### src/rtl/grant_hold_mux_if.sv
// grant_hold_mux_if
//   Bundles the requester side, arbiter side and output channel of the
//   burst-hold mux into one interface.
//   slave  : view taken by grant_hold_mux itself.
//   master : view taken by whatever drives the requesters/arbiter/sink.
//   Signals:
//     req, last, in_data   per-requester valid, end-of-burst, data (lane i at [i*DW +: DW])
//     in_ready             per-requester ready back to the requesters
//     arb_req, arb_gnt     masked request vector out, one-hot grant back in
//     grant                registered one-hot ownership
//     out_valid/out_data/out_last/out_ready   single output channel
//     timeout              one-cycle pulse after a forced release
interface grant_hold_mux_if #(
    parameter int N  = 4,
    parameter int DW = 8
);
    logic [N-1:0]    req;
    logic [N-1:0]    last;
    logic [N*DW-1:0] in_data;
    logic [N-1:0]    in_ready;
    logic [N-1:0]    arb_req;
    logic [N-1:0]    arb_gnt;
    logic [N-1:0]    grant;
    logic            out_valid;
    logic [DW-1:0]   out_data;
    logic            out_last;
    logic            out_ready;
    logic            timeout;

    modport slave (
        input  req, last, in_data, arb_gnt, out_ready,
        output in_ready, arb_req, grant, out_valid, out_data, out_last, timeout
    );

    modport master (
        output req, last, in_data, arb_gnt, out_ready,
        input  in_ready, arb_req, grant, out_valid, out_data, out_last, timeout
    );
endinterface

### src/rtl/grant_hold_mux.sv
// grant_hold_mux
//   Burst-hold stage behind a combinational fixed-priority arbiter. In IDLE
//   it forwards the raw request vector to the arbiter and captures the
//   returned grant; in OWN it masks the arbiter and steers the owner's beats
//   onto one valid/ready channel until the owner sends last, hits the
//   MAX_HOLD beat limit, or drops its request.
//   Ports:
//     clk    rising-edge clock
//     rst_n  asynchronous active-low reset
//     bus    grant_hold_mux_if.slave (requesters, arbiter, output channel)
module grant_hold_mux #(
    parameter int N        = 4,
    parameter int DW       = 8,
    parameter int MAX_HOLD = 16
) (
    input  logic              clk,
    input  logic              rst_n,
    grant_hold_mux_if.slave   bus
);
    localparam int CW = $clog2(MAX_HOLD + 1);
    localparam int IW = $clog2(N);

    localparam logic [0:0] IDLE = 1'b0;
    localparam logic [0:0] OWN  = 1'b1;

    localparam logic [CW-1:0] CNT_FORCE = CW'(MAX_HOLD - 1);

    logic [0:0]    state;
    logic [N-1:0]  grant_q;
    logic [CW-1:0] beat_cnt;
    logic          timeout_q;

    logic [N-1:0]  cand;
    logic [N-1:0]  cand_low;
    logic [IW-1:0] owner;
    logic          own;
    logic          owner_req;
    logic          owner_last;
    logic          force_rel;
    logic          xfer;

    // The arbiter may hand back a grant on a non-requesting line or several
    // bits at once; AND with req and keep only the lowest bit so ownership
    // stays one-hot.
    assign cand     = bus.arb_gnt & bus.req;
    assign cand_low = cand & (-cand);

    // Encode the one-hot ownership register into a lane index.
    // NOTE: every variable assigned in always_comb gets a default first so no
    // path leaves it unassigned and no latch is inferred.
    always_comb begin
        owner = '0;
        for (int i = 0; i < N; i++) begin
            if (grant_q[i]) owner = IW'(i);
        end
    end

    assign own        = (state == OWN);
    assign owner_req  = own & bus.req[owner];
    assign owner_last = bus.last[owner];
    assign force_rel  = (beat_cnt == CNT_FORCE);
    assign xfer       = owner_req & bus.out_ready;

    // Zero-latency mux: everything below is combinational from grant_q.
    assign bus.arb_req   = own ? '0 : bus.req;
    assign bus.grant     = grant_q;
    assign bus.out_valid = owner_req;
    assign bus.out_data  = own ? bus.in_data[owner*DW +: DW] : '0;
    assign bus.out_last  = own & (owner_last | force_rel);
    assign bus.in_ready  = (own & bus.out_ready) ? grant_q : '0;
    assign bus.timeout   = timeout_q;

    // NOTE: sequential state uses non-blocking assignments so every register
    // samples the pre-edge values of the others.
    always_ff @(posedge clk or negedge rst_n) begin
        if (!rst_n) begin
            state     <= IDLE;
            grant_q   <= '0;
            beat_cnt  <= '0;
            timeout_q <= 1'b0;
        end else begin
            timeout_q <= 1'b0;
            if (state == IDLE) begin
                if (|cand) begin
                    grant_q  <= cand_low;
                    beat_cnt <= '0;
                    state    <= OWN;
                end
            end else begin
                // Release on abandon, on a last beat, or on the beat limit.
                if (!owner_req || (xfer && (owner_last || force_rel))) begin
                    state     <= IDLE;
                    grant_q   <= '0;
                    beat_cnt  <= '0;
                    // Timeout only flags a limit hit that was not also a real last.
                    timeout_q <= xfer & force_rel & ~owner_last;
                end else if (xfer) begin
                    beat_cnt <= beat_cnt + CW'(1);
                end
            end
        end
    end
endmodule

### src/flat_wrapper.sv
// flat-port wrapper written by rule: the top's interface ports become plain ports
module grant_hold_mux_flat 
#(
    parameter int N        = 4,
    parameter int DW       = 8,
    parameter int MAX_HOLD = 16
)
  (clk, rst_n, bus_req, bus_last, bus_in_data, bus_arb_gnt, bus_out_ready, bus_in_ready, bus_arb_req, bus_grant, bus_out_valid, bus_out_data, bus_out_last, bus_timeout);
  grant_hold_mux_if #(.N(N), .DW(DW)) bus_i ();
  input  logic clk;
  input  logic rst_n;
  input wire logic [$bits(bus_i.req)-1:0] bus_req;
  input wire logic [$bits(bus_i.last)-1:0] bus_last;
  input wire logic [$bits(bus_i.in_data)-1:0] bus_in_data;
  input wire logic [$bits(bus_i.arb_gnt)-1:0] bus_arb_gnt;
  input wire logic [$bits(bus_i.out_ready)-1:0] bus_out_ready;
  output wire logic [$bits(bus_i.in_ready)-1:0] bus_in_ready;
  output wire logic [$bits(bus_i.arb_req)-1:0] bus_arb_req;
  output wire logic [$bits(bus_i.grant)-1:0] bus_grant;
  output wire logic [$bits(bus_i.out_valid)-1:0] bus_out_valid;
  output wire logic [$bits(bus_i.out_data)-1:0] bus_out_data;
  output wire logic [$bits(bus_i.out_last)-1:0] bus_out_last;
  output wire logic [$bits(bus_i.timeout)-1:0] bus_timeout;
  assign bus_i.req = bus_req;
  assign bus_i.last = bus_last;
  assign bus_i.in_data = bus_in_data;
  assign bus_i.arb_gnt = bus_arb_gnt;
  assign bus_i.out_ready = bus_out_ready;
  assign bus_in_ready = bus_i.in_ready;
  assign bus_arb_req = bus_i.arb_req;
  assign bus_grant = bus_i.grant;
  assign bus_out_valid = bus_i.out_valid;
  assign bus_out_data = bus_i.out_data;
  assign bus_out_last = bus_i.out_last;
  assign bus_timeout = bus_i.timeout;
  grant_hold_mux #(.N(N), .DW(DW), .MAX_HOLD(MAX_HOLD)) u_core (.clk(clk), .rst_n(rst_n), .bus(bus_i));
endmodule
### config.mk
export PLATFORM = ihp-sg13g2
export DESIGN_NAME = grant_hold_mux_flat
export DESIGN_NICKNAME = d
export VERILOG_FILES = /design/src/rtl/grant_hold_mux_if.sv /design/src/rtl/grant_hold_mux.sv /design/src/flat_wrapper.sv
export SDC_FILE = /design/constraint.sdc
export NUM_CORES = 1
export LEC_CHECK = 0
export BUFFER_PORTS_ARGS = -buffer_cell sg13g2_buf_1
export CAP_MARGIN = 5
export CORE_ASPECT_RATIO = 0.8
export CORE_MARGIN = 24
export CORE_UTILIZATION = 26
export DETAILED_ROUTE_END_ITERATION = 8
export GPL_TIMING_DRIVEN = 0
export SYNTH_ARGS = -nofsm -noshare
export SYNTH_HDL_FRONTEND = slang
export SYNTH_SLANG_ARGS = --single-unit
### constraint.sdc
create_clock -name clk -period 1.13 [get_ports clk]
set_input_delay 0.0565 -clock clk [delete_from_list [all_inputs] [get_ports clk]]
set_output_delay 0.0565 -clock clk [all_outputs]
set_load 0.005 [all_outputs]
Word-level counts from Yosys, hierarchy flattened
Cells that the tools add are included.
{ "word_totals": {"inputBits": 47, "wordCells": 51, "output_inout_bits": 23, "register_bits": 11} }
{ "op_classes": {"n_mux": 22, "n_eq_ne": 3, "bitwise": 10, "add_sub_neg": 2, "shift": 1, "n_reduce_logical": 8, "order_cmp": 1} }
{ "op_table": {"columns": ["op", "n"], "rows": [
  ["32-bit by 6-bit indexed part select with 8-bit output", 1],
  ["4-bit 2-to-1 mux", 5],
  ["5-bit 2-to-1 mux", 4],
  ["4-bit AND", 2],
  ["1-bit 2-to-1 mux", 8],
  ["8-bit 2-to-1 mux", 1],
  ["1-bit AND", 6],
  ["5-bit by 1-bit adder with 5-bit output (second input constant)", 1],
  ["5-bit by 4-bit equality test with 1-bit output (second input constant)", 1],
  ["1-bit binary-select mux with 2-bit select", 2],
  ["2-bit 2-to-1 mux", 2],
  ["4-bit negator", 1],
  ["2-bit AND reduction", 2],
  ["4-bit OR reduction", 1],
  ["2-bit by 3-bit < comparator with 1-bit output (second input constant)", 1],
  ["3-bit inequality test (second input constant)", 1],
  ["1-bit logical OR", 2],
  ["2-bit inequality test (second input constant)", 1],
  ["2-bit nonzero test", 1],
  ["1-bit logical AND", 1],
  ["1-bit logical NOT", 1],
  ["1-bit inverter", 1],
  ["1-bit OR", 1]
]} }

Longest topological paths before layout
Gate-level depths: netlist of run 1.
{ "logic_depth": {"ltp_word": 11, "depth_mapped": 6, "depth_no_buf": 5} }

Worst setup path after synthesis of run 1
No wires, ideal clock.
{ "synth_timing": {"path_type": "register -> register", "from": "register u_core.grant_q[1], in the netlist u_core.bus.grant[1]", "to": "register u_core.beat_cnt[2]", "required_time_ps": 1007, "n_path_buf": 1, "setup_slack_ps": 196, "setup_ps": 123, "arrival_ps": 812, "synth_period_minus_slack_ps": 934, "path_stages_with_launch": 7, "path_cell_list": "dfrbpq_1 -> mux2_1 -> nand3_1 -> nand3_1 -> buf_4 -> o21ai_1 -> o21ai_1"} }
{ "synth_via": {"elab_chain_cells": 11, "word_cells_on_any_way": 17, "cone_classes": "eq/ne: 1; mux: 9; bitwise: 2; reduce/logical: 5"} }
{ "synth_rtl": {"columns": ["element", "line", "rtl"], "rows": [
  ["start: declaration", "grant_hold_mux.sv:29", "logic [N-1:0] grant_q;"],
  ["start signal: assignment", "grant_hold_mux.sv:85", "grant_q <= cand_low;"],
  ["1-bit 2-to-1 mux (*)", "grant_hold_mux.sv:54", "if (grant_q[i]) owner = IW'(i);"],
  ["2-bit 2-to-1 mux (*) (2 in series)", "grant_hold_mux.sv:54", null],
  ["1-bit binary-select mux with 2-bit select (*)", "grant_hold_mux.sv:59", "assign owner_req = own & bus.req[owner];"],
  ["1-bit 2-to-1 mux (not written as such) (*)", "grant_hold_mux.sv:59", null],
  ["1-bit AND (*)", "grant_hold_mux.sv:59", null],
  ["via bus_out_valid", "flat_wrapper.sv:20", "output wire logic [$bits(bus_i.out_valid)-1:0] bus_out_valid;"],
  ["1-bit AND", "grant_hold_mux.sv:62", "assign xfer = owner_req & bus.out_ready;"],
  ["1-bit logical AND", "grant_hold_mux.sv:91", "if (!owner_req || (xfer && (owner_last || force_rel))) begin"],
  ["1-bit logical OR", "grant_hold_mux.sv:91", null],
  ["3-bit inequality test (no source line) / 5-bit 2-to-1 mux (equally long branches)", null, null],
  ["2-bit AND reduction (no source line) / 5-bit 2-to-1 mux (equally long branches)", null, null],
  ["end signal: assignment", "grant_hold_mux.sv:98", "beat_cnt <= beat_cnt + CW'(1);"],
  ["end: declaration", "grant_hold_mux.sv:30", "logic [CW-1:0] beat_cnt;"]
]} }
The timed path passes the listed nets; every way through them passes the cells marked *. The select of a mux whose other input is x is not followed.
A chain may end at the register's enable or synchronous reset.

Final worst setup path of run 1
{ "layout_timing": {"from": "register u_core.grant_q[1], in the netlist u_core.bus.grant[1]", "to": "register u_core.beat_cnt[1]"} }
{ "layout_via": {"elab_chain_cells": 11, "word_cells_on_any_way": 17, "cone_classes": "eq/ne: 1; mux: 9; bitwise: 2; reduce/logical: 5"} }
{ "layout_rtl": {"columns": ["element", "line"], "rows": [
  ["1-bit 2-to-1 mux (*)", "grant_hold_mux.sv:54"],
  ["2-bit 2-to-1 mux (*) (2 in series)", "grant_hold_mux.sv:54"],
  ["1-bit binary-select mux with 2-bit select", "grant_hold_mux.sv:59"],
  ["1-bit 2-to-1 mux (not written as such)", "grant_hold_mux.sv:59"],
  ["1-bit AND", "grant_hold_mux.sv:59"],
  ["1-bit AND", "grant_hold_mux.sv:62"],
  ["1-bit logical AND", "grant_hold_mux.sv:91"],
  ["1-bit logical OR", "grant_hold_mux.sv:91"],
  ["3-bit inequality test (no source line) / 5-bit 2-to-1 mux (equally long branches)", null],
  ["2-bit AND reduction (no source line) / 5-bit 2-to-1 mux (equally long branches)", null]
]} }
Every way passes the cells marked *; elsewhere a longest branch is shown, timed or not. The select of a mux whose other input is x is not followed.

==> summary.md, run 1 <==
| Metric | Value |
|---|---|
| Post-route cell area | `just under 0.003 sq mm` |
| Final core utilization | `between 40% and 50%` |
| Die X | `~140 microns` |
| Global-route wire length before repair | `9.61 mm` |
| Longest Clk Path Bufs | `2` |
| Placed inst area | `about 0.0025 sq mm` |
| Ports | `70` |
| Detailed Place HPWL | `between 5 and 6 mm` |
| Clk network pwr share | `about a tenth` |
| Switching Share | `about a third` |
| Fill count | `459` |
| WL final | `between 6 and 7 mm` |
| CP Class | `register to register` |
| Metal3 wire len | `2.72 mm` |
| Antenna violations before repair | `0` |
| Synth cell types | `24` |
| Syn Inst Count | `approximately 150` |
| Endpoint of the worst setup timing path | `u_core.beat_cnt[1]` |
| Ys flop type | `dfrbpq_1` |
| Via-to-Cell Ratio | `5.40` |
| RR Endpoint | `u_core.beat_cnt[1]` |
| Slew @ Worst Pin | `0.279 ns` |
| Area leader, netlist | `dfrbpq_1` |
| Synth Cell Area | `approximately 0.0019 sq mm` |
| Insertion delay to the later sink of the worst-skew pair | `0.17 ns` |
| Synth area leaders | `dfrbpq_1 28%, and2_1 11%, o21ai_1 11%, mux2_1 9.4%, a21oi_1 7.1%` |
| Worst-path maximum fanout | `4` |
| Share of post-route cells with drive strength above 1 | `approximately 17%` |
| Pins over their fanout limit | `0` |
| Metal4 Wirelength | `~130 microns` |
| I/O Buffers | `around 70` |
| Well-tap cell count | `0` |
| Drt first pass iters | `4` |
| Syn avg cell area | `around 13 sq um` |
| Area grow syn2layout | `49.9%` |
| Number of cells on the worst reg-to-reg path | `8` |
| CP Capture Type | `register` |
| Via count | `1344` |
| Most frequent cells after synthesis | `24 x and2_1, 23 x o21ai_1, 17 x nand2_1, 15 x a21oi_1, 11 x dfrbpq_1` |
| Largest net degree at the start of global routing | `9` |
| Post-route DRC | `0` |
| CTS tree | `done` |
| Leakage | `about 270 nW` |
| Hold Fails Final Rpt | `0` |
| Chip Height | `roughly 120 microns` |
| Critical Path Source Type | `register` |
| Routed len/inst | `26.4 microns` |
| Diode count | `0` |
| Combinational Power Share | `around three fifths` |
| Final WS setup | `0.0105 ns` |
| Max-slew violation count | `0` |
| Reg-to-reg slack, setup | `0.01 ns` |
| Syn. warnings | `1` |
| TritonCTS Buffers | `3` |
| Status | `finished, final reports clean` |
| Min Clock Period, post-route | `roughly 1.1 ns` |
| RSZ-0062 raised after global routing | `true` |
| Row count | `19` |
| Area share of the largest cell type after synthesis | `28.0%` |
| WL Metal2 | `3.71 mm` |
| H-tree levels | `1` |
| Sink Count | `11` |
| Post-Place Worst Slack | `-0.234 ns` |
| Grt total ovfl | `0` |
| #FFs+latches synth | `11` |
| VDD IR max | `approximately 0.0050 V` |
| Die ar. | `0.0180 sq mm` |
| Seq/Total Area, Yosys | `about 28%` |
| CTS Hold Buffers Added | `0` |
| Core area | `0.00689 sq mm` |
| Setup violators final | `0` |
| CP Data Arrival Time | `1.17 ns` |
| Vias in the first global route | `between 1000 and 1500` |
| Gr usage total | `under 10%` |
| Total power | `between 2 and 2.5 mW` |
| # nets final | `297` |
| Setup Skew | `roughly 0.007 ns` |
| Starting Density | `between 20% and 30%` |
| CTS root buf | `buf_4` |
| Sw power | `0.701 mW` |
| Post-route ant nets | `0` |
| P_int | `1.39 mW` |
| Rel. slew slack | `between 80% and 90%` |
| Worst hold path class | `primary input to register` |
| CTS clock-pin slew for the worst setup and hold paths | `around 0.050 ns` |
| Syn nets | `200` |
| CP startpoint | `u_core.bus.grant[1]` |
| Pwr Density | `roughly 730 mW/mm^2` |
| Req. time, crit path | `~1.2 ns` |
| Worst r2r src | `u_core.bus.grant[1]` |
| Most frequent cell after synthesis | `and2_1` |
| Fin Setup TNS | `0 ns` |
| Fin crit share | `around 100%` |
| Max Cap Viol | `0` |
| First DRT Iteration DRCs | `36` |
| GPL Wtd Cong | `between 0.5 and 0.6` |
| Fmax | `893 MHz` |
| Flop pwr share | `between 30% and 40%` |
cell families after synthesis:
kind of cell           share of synthesized area (%)
AOI/OAI and AO/OA                               21.9
muxes                                           9.43
buffers and inverters                           6.22
DFF                                             28.0
and+or+nand+nor                                 34.5
flip-flops by register name, summed over array words and instances (netlist names):
name,count
u_core.bus.timeout,1
u_core.beat_cnt,5
u_core.own,1
u_core.bus.grant,4
how the worst min path moves through the flow:
| stage | from | cells after the start | slack [ns] | to |
|---|---|---|---|---|
| after floorplan | rst_n | 0 | 0.15 | u_core.beat_cnt[0] |
| after global placement | u_core.bus.timeout | 1 | 0.28 | bus_timeout |
| after detailed placement | u_core.bus.timeout | 1 | 0.28 | bus_timeout |
| after CTS | bus_out_ready | 3 | 0.11 | u_core.beat_cnt[2] |
| after global routing | rst_n | 1 | 0.13 | u_core.bus.grant[2] |
| final | bus_out_ready | 3 | 0.10 | u_core.beat_cnt[2] |
cells in the final DEF (no fill, tap or decap):
master / count
a21oi_1: 10
a21oi_2: 8
a22oi_1: 3
and2_1: 24
and3_1: 1
and4_1: 2
buf_1: 77
buf_16: 1
buf_2: 11
buf_4: 6
buf_8: 9
dfrbpq_1: 8
dfrbpq_2: 3
inv_1: 6
inv_4: 1
mux2_1: 10
nand2_1: 17
nand2_2: 1
nand2b_1: 2
nand2b_2: 1
nand3_1: 4
nand3b_1: 1
nand4_1: 5
nor2_1: 3
nor2_2: 2
nor2b_1: 8
o21ai_1: 23
or2_1: 2
cell type report:
| class | instances | area [sq um] | area share [%] |
|---|---|---|---|
| inverters | 6 | 38.1 | 1.32 |
| clock inverters | 1 | 5.44 | 0.189 |
| multi-input cells | 127 | 1290 | 44.8 |
| flip-flops and latches | 11 | 544 | 18.9 |
| repair buffers | 92 | 842 | 29.2 |
| plain buffers | 9 | 118 | 4.09 |
| clock buffers | 3 | 43.5 | 1.51 |
worst max-delay path: stages (launching register included):
cell and delay [ns]:
dfrbpq_2 0.23, buf_1 0.09, mux2_1 0.16, nand3_1 0.05, nand3_1 0.11, buf_2 0.11
buf_1 0.07, o21ai_1 0.10, o21ai_1 0.09
through the flow:
stage / hold WS, ns / instances
after floorplan: 0.154 / 153
after global routing: 0.128 / 249
after CTS: 0.105 / 245
final: 0.101 / 249
after global placement: 0.282 / 221
after detailed placement: 0.280 / 231
power groups by stage:
stage / combinational [mW] / sequential (mW) / clock (mW)
after floorplan: 0.565 / 0.655 / 0
after global routing: 1.36 / 0.658 / 0.210
after global placement: 0.869 / 0.664 / 0
after detailed placement: 0.930 / 0.665 / 0
after CTS: 1.07 / 0.645 / 0.195
final: 1.24 / 0.653 / 0.195
repair_timing:
action                                  CTS  global route
setup buffers                            10             4
pin swaps                                 2            17
endpoints found under the setup margin   23            18
endpoints found under the hold margin     0             0
resized for setup                        23            24
per-layer routing:
metal,GRT usage [%],vias to the layer above,part of all wire (%)
Metal2,12.6,593,57
Metal5,0,-,0
Metal1,-,729,-
Metal3,6.92,22,41
Metal4,0.177,0,2.0
(Power assumes the default switching activity.)
==> run 2: changes to the inputs <==
- CTS_CLUSTER_DIAMETER: default -> 150
- PLACE_DENSITY_LB_ADDON: default -> 0.08
- SETUP_SLACK_MARGIN: default -> 0.5
==> summary.md, run 2 (synthesis results as in run 1) <==
| Metric | Value |
|---|---|
| Status | `finished, final reports clean` |
| Die X | `~140 microns` |
| CP Class | `register to output port` |
| Slowest stage cell, crit path | `dfrbpq_2` |
| Commonest non-fill, non-tap cell in the layout | `buf_1` |
| CTS tree | `done` |
| Chip Height | `approximately 120 microns` |
| Row count | `19` |
| Max reg flops | `5` |
| Well-tap cell count | `0` |
| CP Data Arrival Time | `1.06 ns` |
| Fin crit share | `between 90% and 100%` |
| Hold Fails Final Rpt | `0` |
| Grt total ovfl | `0` |
| WL final | `about 7 mm` |
| Crit path cell chain | `buf_8, buf_16, mux2_1, a21oi_2, o21ai_1, and2_1, buf_2` |
| Ports | `70` |
| Insertion delay to the later sink of the worst-skew pair | `0.17 ns` |
| Via-to-Cell Ratio | `approximately 5.3` |
| Fill count | `417` |
| Final core utilization | `between 50% and 60%` |
| Pins over their fanout limit | `0` |
| CTS root buf | `buf_4` |
| Share of post-route cells with drive strength above 1 | `just under 30%` |
| First DRT Iteration DRCs | `43` |
| Most frequent cells in the layout | `67 x buf_1, 26 x buf_2, 23 x and2_1, 23 x o21ai_1, 17 x nand2_1` |
| Gr usage total | `under 10%` |
| Drt first pass iters | `4` |
| Slew @ Worst Pin | `approximately 0.23 ns` |
| I/O Buffers | `between 60 and 70` |
| Critical Path Source Type | `register` |
| Post-route DRC | `0` |
| Detailed Place HPWL | `5.56 mm` |
| Post-route ant nets | `0` |
| Rel. slew slack | `around nine tenths` |
| Global-route wire length before repair | `~11 mm` |
| Worst r2r src | `u_core.bus.grant[1]` |
| Core area | `0.00689 sq mm` |
| Clk network pwr share | `under 10%` |
| Starting Density | `27.9%` |
| CP peak stage delay | `around 0.22 ns` |
| Leakage | `~250 nW` |
| Reg-to-reg slack, setup | `around 0.06 ns` |
| Worst hold path class | `primary input to asynchronous set/reset pin` |
| Largest net degree at the start of global routing | `9` |
| Switching Share | `a little under a third` |
| P_int | `between 1.5 and 2 mW` |
| Req. time, crit path | `about 1.1 ns` |
| # nets final | `~310` |
| RSZ-0062 raised after global routing | `true` |
| RR Endpoint | `u_core.beat_cnt[2]` |
| Combinational Power Share | `roughly 69%` |
| Via count | `between 1000 and 1500` |
| Fmax | `about 900 MHz` |
| Number of cells on the worst reg-to-reg path | `8` |
| Routed len/inst | `between 20 and 30 microns` |
| Top reg by flops | `u_core.beat_cnt` |
| Max-slew violation count | `0` |
| Total power | `2.73 mW` |
| Worst-path maximum fanout | `7` |
| GPL Wtd Cong | `roughly 0.54` |
| Flop pwr share | `~24%` |
| H-tree levels | `1` |
| VDD IR max | `between 0.005 and 0.006 V` |
| Max Cap Viol | `0` |
| Setup Skew | `between 0.002 and 0.0025 ns` |
| Diode count | `0` |
| Pwr Density | `788 mW/mm^2` |
| Antenna violations before repair | `0` |
| Sw power | `0.826 mW` |
| CTS clock-pin slew for the worst setup and hold paths | `around 0.050 ns` |
| CP Capture Type | `output port` |
| Sink Count | `11` |
| Min Clock Period, post-route | `1.12 ns` |
| TritonCTS Buffers | `3` |
| Vias in the first global route | `about 1500` |
| Setup violators final | `0` |
| Longest Clk Path Bufs | `2` |
| Final WS setup | `0.0147 ns` |
| Area grow syn2layout | `80.2%` |
| Post-Place Worst Slack | `-0.155 ns` |
| Die ar. | `about 0.018 sq mm` |
[run 2: changes by cell type in the layout (fill, tap and decap cells not counted), sizes merged]
cell and delta:
buf +15
[run 2: how the worst max path moves through the flow]
stage,slack (ns),to,start,cells past startpoint
floorplan,0.24,u_core.beat_cnt[2],u_core.bus.grant[1],6
global placement,0.1,u_core.bus.grant[3],u_core.beat_cnt[1],5
detailed placement,-0.16,u_core.beat_cnt[1],u_core.own,8
CTS,0.05,u_core.beat_cnt[2],u_core.bus.grant[1],8
global route,-0.05,bus_out_data[2],u_core.bus.grant[1],7
finish,0.01,bus_out_data[2],u_core.bus.grant[1],7
[run 2: metal layers]
layer   vias to the layer above  global-route usage, %  wire length, microns
Metal1                      762                      -                     -
Metal2                      627                   13.1                  3770
Metal3                       10                   8.70                  3210
Metal4                        0                      0                    32
Metal5                        -                      0                     0
[run 2: power groups by stage]
stage               combinational, mW  clock (mW)  sequential (mW)
finish                           1.88       0.191            0.660
global route                     2.02       0.208            0.667
CTS                              1.57       0.192            0.657
detailed placement              0.965           0            0.678
global placement                0.907           0            0.676
floorplan                       0.606           0            0.666
[run 2: per-stage QoR]
step	instance area, sq um	TNS, ns	hold WS, ns	std cells
2_1_floorplan	1980	0	0.154	153
3_3_place_gp	2470	0	0.282	221
3_5_place_dp	2540	-1.11	0.288	231
4_1_cts	3190	0	0.156	253
5_1_grt	3470	-0.241	0.154	264
6_report	3470	0	0.151	264
[run 2: worst max-delay path: cells and delay by family, from the launching register on]
| kind | cells | cell delay (ns) |
|---|---|---|
| buf+inv | 3 | 0.24 |
| flops | 1 | 0.22 |
| compound gates | 2 | 0.17 |
| mux | 1 | 0.14 |
| simple gates | 1 | 0.11 |
[run 2: timing repair]
item,CTS,global route
setup buffers,18,11
endpoints found under the setup margin,29,32
hold buffers,0,0
cloned,0,0
pin swaps,20,27
gates resized for setup,63,26
[run 2: cell type report]
cell class | count | area [sq um] | area share, %
Sequential cell | 11 | 546 | 15.7
Clock buffer | 3 | 43.5 | 1.26
Timing Repair Buffer | 107 | 1280 | 36.9
Inverter | 6 | 45.4 | 1.31
Buffer | 9 | 216 | 6.22
Clock inverter | 1 | 5.44 | 0.157
Multi-Input combinational cell | 127 | 1330 | 38.4
==> run 3: changes to the inputs <==
- CORE_ASPECT_RATIO: 0.8 -> default
- CORE_UTILIZATION: 26 -> 45
==> summary.md, run 3 (synthesis results as in run 1) <==
| Metric | Value |
|---|---|
| Grt total ovfl | `0` |
| Placed inst area | `approximately 0.0025 sq mm` |
| Global-route wire length before repair | `10.2 mm` |
| Max Cap Viol | `0` |
| I/O Buffers | `between 60 and 70` |
| Worst-path maximum fanout | `8` |
| Fin crit share | `104%` |
| Clk network pwr share | `5.4%` |
| Vias in the first global route | `about 1400` |
| Diode count | `0` |
| Setup violators final | `7` |
| RSZ-0062 raised after global routing | `true` |
| CP startpoint | `u_core.bus.grant[1]` |
| Antenna violations before repair | `0` |
| Critical Path Source Type | `register` |
| Routed len/inst | `around 32 microns` |
| Flop pwr share | `25.2%` |
| Largest net degree at the start of global routing | `9` |
| First DRT Iteration DRCs | `around 190` |
| CP Class | `register to register` |
| P_int | `1.77 mW` |
| Failing checks | `setup timing` |
| Rel. slew slack | `between 80% and 90%` |
| Post-route DRC | `0` |
| Combinational Power Share | `69.4%` |
| Fin Setup TNS | `-0.143 ns` |
| Final core utilization | `86.4%` |
| Insertion delay to the later sink of the worst-skew pair | `about 0.17 ns` |
| Hold Fails Final Rpt | `0` |
| Max reg flops | `5` |
| CP Data Arrival Time | `around 1.2 ns` |
| Starting Density | `approximately half` |
| Slew @ Worst Pin | `about 0.25 ns` |
| Post-route ant nets | `0` |
| Status | `finished with violations` |
| # nets final | `~310` |
| Sw power | `0.853 mW` |
| Longest Clk Path Bufs | `2` |
| Setup Skew | `0.0110 ns` |
| Fmax | `roughly 850 MHz` |
| Share of post-route cells with drive strength above 1 | `31.0%` |
| Worst path buffer plus inverter count | `2` |
| Detailed Place HPWL | `between 5 and 6 mm` |
| Core area | `0.00395 sq mm` |
| Total power | `2.62 mW` |
| Crit path cell chain | `buf_8, mux2_1, nand2b_2, buf_2, nand2_2, a21oi_2, o21ai_1` |
| Commonest non-fill, non-tap cell in the layout | `buf_1` |
| Die X | `about 110 microns` |
| Pwr Density | `770 mW/mm^2` |
| Sink Count | `11` |
| Req. time, crit path | `about 1.2 ns` |
| Switching Share | `between 30% and 40%` |
| Row count | `16` |
| Max-slew violation count | `0` |
| Ports | `70` |
| Via count | `roughly 1600` |
| CP peak stage delay | `approximately 0.25 ns` |
| Chip Height | `between 100 and 150 microns` |
| TritonCTS Buffers | `3` |
| Top Family by Delay on Critical Path | `flip-flops` |
| Post-route cell area | `roughly 0.0034 sq mm` |
| Area grow syn2layout | `77.1%` |
| CTS tree | `done` |
| WL final | `between 8 and 9 mm` |
| Drt first pass iters | `4` |
| Min Clock Period, post-route | `between 1 and 1.5 ns` |
| Most frequent cells in the layout | `63 x buf_1, 25 x buf_2, 23 x and2_1, 23 x o21ai_1, 17 x nand2_1` |
| CP Capture Type | `register` |
| Die ar. | `0.0129 sq mm` |
| CTS root buf | `buf_2` |
| Worst r2r src | `u_core.bus.grant[1]` |
| Slowest stage cell, crit path | `dfrbpq_2` |
| Final WS setup | `-0.0481 ns` |
| CTS clock-pin slew for the worst setup and hold paths | `approximately 0.07 ns` |
| CTS Hold Buffers Added | `0` |
| Leakage | `76.2 nW` |
| Pins over their fanout limit | `0` |
| Well-tap cell count | `0` |
| Via-to-Cell Ratio | `between 6 and 7` |
| H-tree levels | `1` |
| Worst hold path class | `primary input to asynchronous set/reset pin` |
| Gr usage total | `7.29%` |
| GPL Wtd Cong | `0.558` |
| VDD IR max | `about 0.0070 V` |
| Top reg by flops | `u_core.beat_cnt` |
==> run 3: cell count changes in the layout (fill, tap and decap cells not counted), sizes merged <==
cell and change:
buf -6
==> run 3: timing repair <==
item	in CTS	in global routing
endpoints found under the setup margin	29	32
gates resized for setup	62	32
setup buffers	15	8
cloned	0	0
pin swaps	29	34
==> run 3: worst paths after layout <==
check / to / slack, ns / cells past startpoint
setup / recovery: u_core.beat_cnt[4] / -0.05 / 7
hold / removal: u_core.bus.timeout / 0.12 / 1
setup reg to reg: u_core.beat_cnt[4] / -0.05 / 7
hold reg to reg: u_core.bus.grant[0] / 0.33 / 2
max in group asynchronous: u_core.beat_cnt[0] / 0.69 / 2
min in group clk: u_core.beat_cnt[2] / 0.12 / 3
==> run 3: layout make-up <==
type                    instances  area (sq um)
inverters                       6          45.4
clock inverters                 1          5.44
flip-flops and latches         11           546
multi-input cells             127          1350
repair buffers                101          1220
plain buffers                   9           216
clock buffers                   3          27.2
fillers                       136           539
==> run 3: worst reg2reg max path, delay by kind of cell, from the launching register on <==
family / cells / stage delay, ns
simple gates: 2 / 0.23
flops: 1 / 0.25
compound gates: 2 / 0.21
buf+inv: 2 / 0.18
mux: 1 / 0.17
==> run 3: power groups by stage <==
stage / sequential, mW / combinational, mW / clock (mW)
after global routing: 0.665 / 1.94 / 0.159
after CTS: 0.654 / 1.52 / 0.140
after floorplan: 0.666 / 0.606 / 0
after global placement: 0.674 / 0.877 / 0
after detailed placement: 0.675 / 0.956 / 0
final: 0.662 / 1.82 / 0.142
==> run 3: per-layer routing <==
| layer | vias up | GRT usage, % | wire [microns] |
|---|---|---|---|
| Metal1 | 748 | - | - |
| Metal2 | 744 | 19.5 | 4300 |
| Metal3 | 123 | 10.7 | 3220 |
| Metal4 | 2 | 0 | 597 |
| Metal5 | - | 0 | 15 |
==> run 3: stage by stage <==
stage | hold slack, ns | setup slack (ns) | instances
finish | 0.122 | -0.0481 | 258
global route | 0.121 | -0.112 | 258
CTS | 0.0927 | 0.00910 | 250
detailed placement | 0.267 | -0.181 | 231
global placement | 0.284 | 0.115 | 221
floorplan | 0.154 | 0.240 | 153
